--- src/rtl/seg_display_arbiter_pkg.sv ---
// seg_pkg: shared constants, frame snapshot type and digit extraction for the seg display arbiter
//   NUM_DIGITS/SEG_W : digits per frame and segments per digit
//   SEG_BLANK        : all-segments-off pattern
//   frame_t          : one client's latched frame (segments, dp, blink mask)
//   digit_of         : segment pattern of digit k from a 56-bit frame bus
package seg_pkg;
   localparam int NUM_DIGITS = 8;
   localparam int SEG_W = 7;
   localparam logic [SEG_W-1:0] SEG_BLANK = 7'b0;
   typedef struct packed {
      logic [NUM_DIGITS*SEG_W-1:0] seg;
      logic [NUM_DIGITS-1:0] dp;
      logic [NUM_DIGITS-1:0] blink;
   } frame_t;
   function automatic logic [SEG_W-1:0] digit_of(input logic [NUM_DIGITS*SEG_W-1:0] bus, input logic [2:0] k);
      return bus[k*SEG_W +: SEG_W];
   endfunction
endpackage

--- src/rtl/seg_display_arbiter_tick_gen.sv ---
// tick_gen: free-running modulo-DIV counter with a one-cycle tick on its last count
//   clk, rst_n : clock, asynchronous active-low reset
//   clr        : synchronous clear, wins over the wrap
//   tick       : high while the count equals DIV-1
module tick_gen #(
   parameter int DIV = 10
) (
   input  logic clk,
   input  logic rst_n,
   input  logic clr,
   output logic tick
);
   localparam int W = $clog2(DIV);
   logic [W-1:0] cnt;
   if (DIV < 2) begin : g_div_check
      $error("tick_gen: DIV must be at least 2");
   end
   assign tick = cnt == W'(DIV - 1);
   always_ff @(posedge clk or negedge rst_n)
      if (!rst_n) cnt <= '0;
      else cnt <= (clr || tick) ? '0 : cnt + 1'b1;
endmodule

--- src/rtl/seg_display_arbiter.sv ---
// seg_display_arbiter: frame-boundary fixed-priority sharing of two 4-digit seven-segment banks
//   IN_CLK, IN_RST_N            : clock, asynchronous active-low reset
//   IN_REQ                      : level request per client, index 0 highest priority
//   IN_SEG, IN_DP, IN_BLINK     : per-client 8-digit segments, decimal points, blink mask
//   OUT_GRANT                   : one-hot owner of the current frame, zero when idle
//   OUT_FRAME                   : one-cycle pulse on each frame boundary
//   OUT_SEG0*/OUT_SEG1*         : left bank (digits 4..7) / right bank (digits 0..3) drive
module seg_display_arbiter
   import seg_pkg::*;
#(
   parameter int CLK_HZ = 100_000_000,
   parameter int SCAN_HZ = 1000,
   parameter int BLINK_HZ = 2,
   parameter int NUM_REQ = 4
) (
   input  logic                              IN_CLK,
   input  logic                              IN_RST_N,
   input  logic [NUM_REQ-1:0]                IN_REQ,
   input  logic [NUM_REQ*NUM_DIGITS*SEG_W-1:0] IN_SEG,
   input  logic [NUM_REQ*NUM_DIGITS-1:0]     IN_DP,
   input  logic [NUM_REQ*NUM_DIGITS-1:0]     IN_BLINK,
   output logic [NUM_REQ-1:0]                OUT_GRANT,
   output logic                              OUT_FRAME,
   output logic [SEG_W-1:0]                  OUT_SEG0DATA,
   output logic [SEG_W-1:0]                  OUT_SEG1DATA,
   output logic [3:0]                        OUT_SEG0SELE,
   output logic [3:0]                        OUT_SEG1SELE,
   output logic                              OUT_SEG0DP,
   output logic                              OUT_SEG1DP
);
   localparam int SCAN_DIV = CLK_HZ / SCAN_HZ;
   localparam int BLINK_DIV = CLK_HZ / (2 * BLINK_HZ);
   logic scan_tick, blink_tick, boundary, grant_change, phase, phase_nxt, dark0, dark1;
   logic [1:0] idx, idx_nxt;
   logic [NUM_REQ-1:0] grant_nxt;
   frame_t snap, snap_nxt, cand;
   tick_gen #(.DIV(SCAN_DIV)) u_scan (
      .clk(IN_CLK), .rst_n(IN_RST_N), .clr(1'b0), .tick(scan_tick)
   );
   tick_gen #(.DIV(BLINK_DIV)) u_blink (
      .clk(IN_CLK), .rst_n(IN_RST_N), .clr(grant_change), .tick(blink_tick)
   );
   // Walk from lowest priority upward so the highest-priority requester is written last.
   always_comb begin
      grant_nxt = '0;
      cand = '0;
      for (int r = NUM_REQ - 1; r >= 0; r--)
         if (IN_REQ[r]) begin
            grant_nxt = '0;
            grant_nxt[r] = 1'b1;
            cand = {IN_SEG[r*NUM_DIGITS*SEG_W +: NUM_DIGITS*SEG_W], IN_DP[r*NUM_DIGITS +: NUM_DIGITS],
                    IN_BLINK[r*NUM_DIGITS +: NUM_DIGITS]};
         end
   end
   assign idx_nxt = idx + 2'd1;
   assign boundary = scan_tick && idx == 2'd3;
   assign grant_change = boundary && grant_nxt != OUT_GRANT;
   assign snap_nxt = boundary ? cand : snap;
   // A new owner always starts visible, even if the blink counter wraps on the same edge.
   assign phase_nxt = grant_change ? 1'b0 : phase ^ blink_tick;
   // Outputs are computed from the post-edge snapshot so a new owner's digit 0/4 shows on the boundary edge.
   assign dark1 = phase_nxt && snap_nxt.blink[{1'b0, idx_nxt}];
   assign dark0 = phase_nxt && snap_nxt.blink[{1'b1, idx_nxt}];
   always_ff @(posedge IN_CLK or negedge IN_RST_N)
      if (!IN_RST_N) begin
         idx <= 2'd3;
         phase <= 1'b0;
         snap <= '0;
         OUT_GRANT <= '0;
         OUT_FRAME <= 1'b0;
         OUT_SEG0DATA <= SEG_BLANK;
         OUT_SEG1DATA <= SEG_BLANK;
         OUT_SEG0SELE <= '0;
         OUT_SEG1SELE <= '0;
         OUT_SEG0DP <= 1'b0;
         OUT_SEG1DP <= 1'b0;
      end else begin
         phase <= phase_nxt;
         OUT_FRAME <= boundary;
         if (boundary) OUT_GRANT <= grant_nxt;
         if (scan_tick) begin
            idx <= idx_nxt;
            snap <= snap_nxt;
            OUT_SEG1SELE <= 4'b1 << idx_nxt;
            OUT_SEG0SELE <= 4'b1 << idx_nxt;
            OUT_SEG1DATA <= dark1 ? SEG_BLANK : digit_of(snap_nxt.seg, {1'b0, idx_nxt});
            OUT_SEG0DATA <= dark0 ? SEG_BLANK : digit_of(snap_nxt.seg, {1'b1, idx_nxt});
            OUT_SEG1DP <= snap_nxt.dp[{1'b0, idx_nxt}] && !dark1;
            OUT_SEG0DP <= snap_nxt.dp[{1'b1, idx_nxt}] && !dark0;
         end
      end
endmodule

--- config.mk ---
export PLATFORM = ihp-sg13g2
export DESIGN_NAME = seg_display_arbiter
export DESIGN_NICKNAME = d
export VERILOG_FILES = /design/src/rtl/seg_display_arbiter_pkg.sv /design/src/rtl/seg_display_arbiter_tick_gen.sv /design/src/rtl/seg_display_arbiter.sv
export SDC_FILE = /design/constraint.sdc
export NUM_CORES = 1
export LEC_CHECK = 0
export ABC_AREA = 1
export BUFFER_PORTS_ARGS = -buffer_cell sg13g2_buf_4
export CORE_MARGIN = 20
export CORE_UTILIZATION = 33
export DETAILED_ROUTE_END_ITERATION = 10
export GPL_TIMING_DRIVEN = 0
export SYNTH_ARGS = -nofsm -noshare
export SYNTH_HDL_FRONTEND = slang
export SYNTH_SLANG_ARGS = --single-unit
--- constraint.sdc ---
create_clock -name IN_CLK -period 3.5 [get_ports IN_CLK]
set_clock_uncertainty 0.15 [all_clocks]
set_input_delay 0.175 -clock IN_CLK [delete_from_list [all_inputs] [get_ports IN_CLK]]
set_output_delay 0.175 -clock IN_CLK [all_outputs]
set_load 0.01 [all_outputs]
# [Yosys cells after proc, flatten, opt, wreduce, memory -nomap -nowiden]
# Cells that the tools add are included.
[op_classes] addsub=3 multipliers=2 n_lt_le_gt_ge=2 eq_ne=4 shifts=3 mux=22 bitwise=1 reduce_logical=9
[ops] cell="$mux W72" count=5
[ops] cell="$shiftx A56 B6 Y7" count=1
[ops] cell="$shiftx A56 B7 Y7" count=1
[ops] cell="$add A25 B1 Y25 const B" count=1
[ops] cell="$eq A25 B25 Y1 const B" count=1
[ops] cell="$mux W25" count=1
[ops] cell="$add A17 B1 Y17 const B" count=1
[ops] cell="$eq A17 B17 Y1 const B" count=1
[ops] cell="$mux W17" count=1
[ops] cell="$mux W4" count=4
[ops] cell="$mux W7" count=2
[ops] cell="$bmux W1 S2" count=4
[ops] cell="$logic_and A1 B1 Y1" count=6
[ops] cell="$mul A3 B3 Y6 const B" count=1
[ops] cell="$mul A2 B3 Y5 const B" count=1
[ops] cell="$mux W1" count=5
[ops] cell="$lt A2 B4 Y1 const B" count=1
[ops] cell="$lt A3 B4 Y1 const B" count=1
[ops] cell="$ne A4 B4 Y1" count=1
[ops] cell="$shl A1 B2 Y4 const A" count=1
[ops] cell="$add A2 B1 Y2 const B" count=1
[ops] cell="$eq A2 B2 Y1 const B" count=1
[ops] cell="$logic_not A1 Y1" count=2
[ops] cell="$logic_or A1 B1 Y1" count=1
[ops] cell="$xor A1 B1 Y1" count=1
[word_totals] register_bits=142 word_cells=60

# [Longest topological paths before layout]
[depth] depth_word=10 depth_mapped=17

# [By module]
# From an unflattened synthesis, not the netlist that was laid out.
[hier_totals] hier_cells=1119 hier_area_um2=15039.4
[modules_own_cells] module="seg_display_arbiter" n_inst=1 cells_each=892 area_each_um2=11470.4 seq_area_each_um2=4653.9
[modules_own_cells] module="tick_gen (u_blink)" n_inst=1 cells_each=135 area_each_um2=2121.0 seq_area_each_um2=1224.7
[modules_own_cells] module="tick_gen (u_scan)" n_inst=1 cells_each=92 area_each_um2=1447.9 seq_area_each_um2=832.8

# [Worst setup path before layout]
# No wires, ideal clock.
[synth_path] path_type="flip-flop to flip-flop" from="register u_scan.cnt[0]" to="register u_scan.cnt[16]" arrival_time_ns=1.415 t_required_ns=3.228 setup_slack_ns=1.813 stages_incl_launch_ff=16 path_buffers=0 cell_sequence="dfrbpq_1 > nand2_1 > nor2b_1 > nand2_2 > nor2_2 > nand2_2 > nor2_2 > nand2_2 > nor3_2 > nand2_2 > nor2b_2 > nand2_1 > nor2b_2 > nand3_1 > xnor2_1 > nor2_1"
[synth_via] elab_chain_cells=2
[synth_rtl] item="from (decl)" line_no="seg_display_arbiter_tick_gen.sv:14" source="logic [W-1:0] cnt;"
[synth_rtl] item="from (signal assigned)" line_no="seg_display_arbiter_tick_gen.sv:21" source="else cnt <= (clr || tick) ? '0 : cnt + 1'b1;"
[synth_rtl] item="$add A17 B1 Y17 / $eq A17 B17 Y1 (equally long branches)" line_no="seg_display_arbiter_tick_gen.sv:21, seg_display_arbiter_tick_gen.sv:18"
[synth_rtl] item="$mux W17 (*)" line_no="seg_display_arbiter_tick_gen.sv:21"
# Mark *: on every way between the ends. The rest lies on a longest branch, timed or not.
# A chain may end at the register's enable or synchronous reset.

# [Final worst setup path]
[layout_path] from="input port IN_REQ[0]" to="register snap[66] in the netlist's numbering"
[layout_via] elab_chain_cells=2
[layout_rtl] item="from (decl)" line_no="seg_display_arbiter.sv:18" source="input logic [NUM_REQ-1:0] IN_REQ,"
[layout_rtl] item="$mux W72" line_no="seg_display_arbiter.sv:48" source="if (IN_REQ[r]) begin"
[layout_rtl] item="$mux W72" line_no="seg_display_arbiter.sv:58" source="assign snap_nxt = boundary ? cand : snap;"
[layout_rtl] item="to (signal assigned)" line_no="seg_display_arbiter.sv:83" source="snap <= snap_nxt;"
[layout_rtl] item="to (decl)" line_no="seg_display_arbiter.sv:36" source="frame_t snap, snap_nxt, cand;"
# No other way between the ends.

==> out/metrics.cfg <==
[critical_path]
crit_fanout=8
crit_buf_inv=12
criticalPathCategory=in -> reg
worst_path_max_delay_cell=dlygate4sd3_1
critical_path_required_ns=3.58
max_stage_delay_ns=0.40
path_delay_family=buffers and inverters
startpoint_type=input pin
endpoint_kind=flop
critPathMostFrequentCell=buf_1
cp_cell_sequence=dlygate4sd3_1 > buf_4 > nor2_1 > nand2_1 > inv_1 > buf_2 > buf_1 > buf_1 > buf_1 > buf_1 > buf_1 > buf_1 > a22oi_1 > dlygate4sd3_1 > and2_1 > dlygate4sd3_1 > o21ai_1
cp.arrival_ns=3.32

[sta]
finalHoldViolCount=1
slew_headroom=0.826
holdWs_ns=-0.000685
slew_violations=0
drv_fanout=1
fin_tns_setup_ns=0
worst_pin_slew_ns=0.437
rsz0062_at_grt=false
period_share=0.923
fmax_mhz=309
min_period_ns=3.23
setup_viol=0

[worst_hold_path]
hold_class=in -> reg

[global_route]
grt_first_pass_wirelength_mm=74.4
grt_max_degree=17
antenna_found_initial=0
grt.total_usage=0.109
grt_pass1_vias=9677
grt_remaining_overflow=0

[synthesis]
synthTopCellsByArea=dfrbpq_1 48%, nand2_1 11%, o21ai_1 9.2%, a221oi_1 6.5%, inv_1 4.3%
synthesis.nets=1293
synth_area_sq_um=14400
synth.distinct_cells=26
syn_avg_cell_area_sq_um=14.4
ys_seq_area_frac=0.483
synth_top_area_share=0.483
synth_common_cells=222 x nand2_1, 146 x o21ai_1, 142 x dfrbpq_1, 114 x inv_1, 64 x a221oi_1
yosysMostFrequentCell=nand2_1
synth-main-ff-cell=dfrbpq_1
ys_warn_count=1
ys_ff_latch=142
synthCells=999
yosysTopAreaCell=dfrbpq_1

[power]
vdd_ir_drop_max_mv=5.67
leakage_nw=1420
pwr_density_cell_nw_per_um2=191

[job]
drv_cap=0

[detailed_routing]
final_antenna_net_count=0
dr.pass1.iters=4
vias_per_cell=5.81
drtIter0Drc=508
vias=9303
routedWlPerCell_um=31.9
finalWirelength_mm=51.1
drc_errors=0

[placement]
io_buffers=322
placed_cells=1408
place_congestion=0.617
place_hpwl_mm=41.3

[floorplan]
dieArea_sq_um=61900
die_h_um=249
taps=0
die-width_um=249
coreArea_sq_um=42500
start_util=0.338
num_rows=54
num_io_pins=323

[final_layout]
postLayoutCoreUtil=0.550
drive_above_1_share=0.255
syn_to_final_growth_pct=62.5
final_nets=1882
diodes=0
fin_cells=1600

[clock_network]
htreeDepth=5
path_clk_slew_ns=0.03
clock-sinks=142
clkLatencyLatePin_ns=0.37
cts_made_buffers=49
cts_tree=done
clockBufferDepth=3
clock-root-buffer=buf_8

[run_status]
status=finished with violations
violations=hold timing, fanout limit

==> cells in the final DEF (no fill, tap or decap) <==
cell / instances
a21o_1: 10
nand3_1: 40
dfrbpq_1: 142
nor2_1: 40
nor4_1: 7
nor2_2: 3
nor3_2: 5
nor2b_1: 16
nand2_1: 222
inv_1: 128
nor3_1: 30
xnor2_1: 11
and3_1: 1
dlygate4sd3_1: 129
nand2_2: 9
buf_8: 33
a22oi_1: 20
buf_1: 139
buf_2: 11
xor2_1: 6
buf_4: 326
and2_1: 9
nand4_1: 13
o21ai_1: 146
nor2b_2: 4
inv_2: 1
buf_16: 16
a221oi_1: 64
a21oi_1: 19
==> flip-flops by register name, summed over array words and instances, names as in the netlist <==
register      flops
phase             1
idx               2
OUT_SEG0DATA      7
OUT_SEG0DP        1
snap             72
OUT_FRAME         1
u_scan.cnt       17
OUT_SEG1DATA      7
OUT_GRANT         4
u_blink.cnt      25
OUT_SEG1DP        1
OUT_SEG1SELE      4
==> kinds of logic (layout without fill, tap and decap cells) <==
logic type             after synthesis  in the layout  synth area share
XOR/XNOR                            17             17            0.0171
flip-flops                         142            142             0.483
AO/OA/AOI/OAI                      259            259             0.192
AND/OR/NAND/NOR                    399            399             0.226
buffers and inverters              182            783            0.0807
==> worst reg2reg max path: stages (launching register included) <==
cell	delay [ns]
dfrbpq_1	0.20
nand2_1	0.09
nor2b_1	0.12
nand2_2	0.08
nor2_2	0.09
inv_1	0.09
nor2_2	0.12
nand2_1	0.08
buf_4	0.09
buf_1	0.15
buf_2	0.13
buf_1	0.17
buf_2	0.14
buf_1	0.15
nand2_1	0.06
o21ai_1	0.09
nand2_1	0.06
nand4_1	0.18
nand3_1	0.09
nand2_1	0.05
==> stage by stage <==
| step | setup slack [ns] | power, mW | instance area, sq um |
|---|---|---|---|
| after detailed placement | 0.723 | 2.39 | 19700 |
| final | 0.268 | 4.46 | 23400 |
| after global placement | 0.938 | 2.37 | 19100 |
| after floorplan | 1.81 | 2.13 | 14400 |
| after CTS | 0.201 | 4.46 | 23400 |
| after global routing | 0.0752 | 4.58 | 23400 |
==> final timing paths <==
check	start	end	depth (start not counted)	slack, ns
max in group asynchronous	IN_RST_N	u_blink.cnt[13]	5	2.31
setup reg to reg	u_scan.cnt[0]	OUT_SEG1DATA[0]	19	0.98
min in group asynchronous	IN_RST_N	snap[8]	3	0.29
hold / removal	IN_SEG[112]	snap[16]	3	-0.0007
hold reg to reg	u_scan.cnt[0]	u_scan.cnt[0]	1	0.12
setup / recovery	IN_REQ[0]	snap[66]	17	0.27
==> what timing repair did <==
item / 4_1_cts / 5_1_grt
setup buffers: 0 / 0
endpoints found under the setup margin: 0 / 2
gates resized for setup: 0 / 1
hold endpoints to repair: 65 / 1
hold buffers: 128 / 1
==> report_power, final <==
group	internal (mW)	switching [mW]	total (mW)
Sequential	2.04	0	2.04
Combinational	0.304	0.159	0.464
Clock	1.37	0.597	1.96
==> layout make-up <==
cell class	instances	area [sq um]
inverter	115	628
multi-input combinational	675	6270
sequential	142	6960
buffer	67	533
clock buffer	49	1500
fill	2297	19100
timing repair buffer	538	7410
clock inverter	14	76.2
==> metal layers <==
| metal | vias to the layer above | track usage | wire, um |
|---|---|---|---|
| Metal4 | 4 | 0.00460 | 2100 |
| Metal1 | 4718 | - | - |
| Metal5 | - | 0 | 9 |
| Metal2 | 4299 | 0.262 | 25400 |
| Metal3 | 282 | 0.177 | 23600 |
Power figures use the tool's default switching activity.
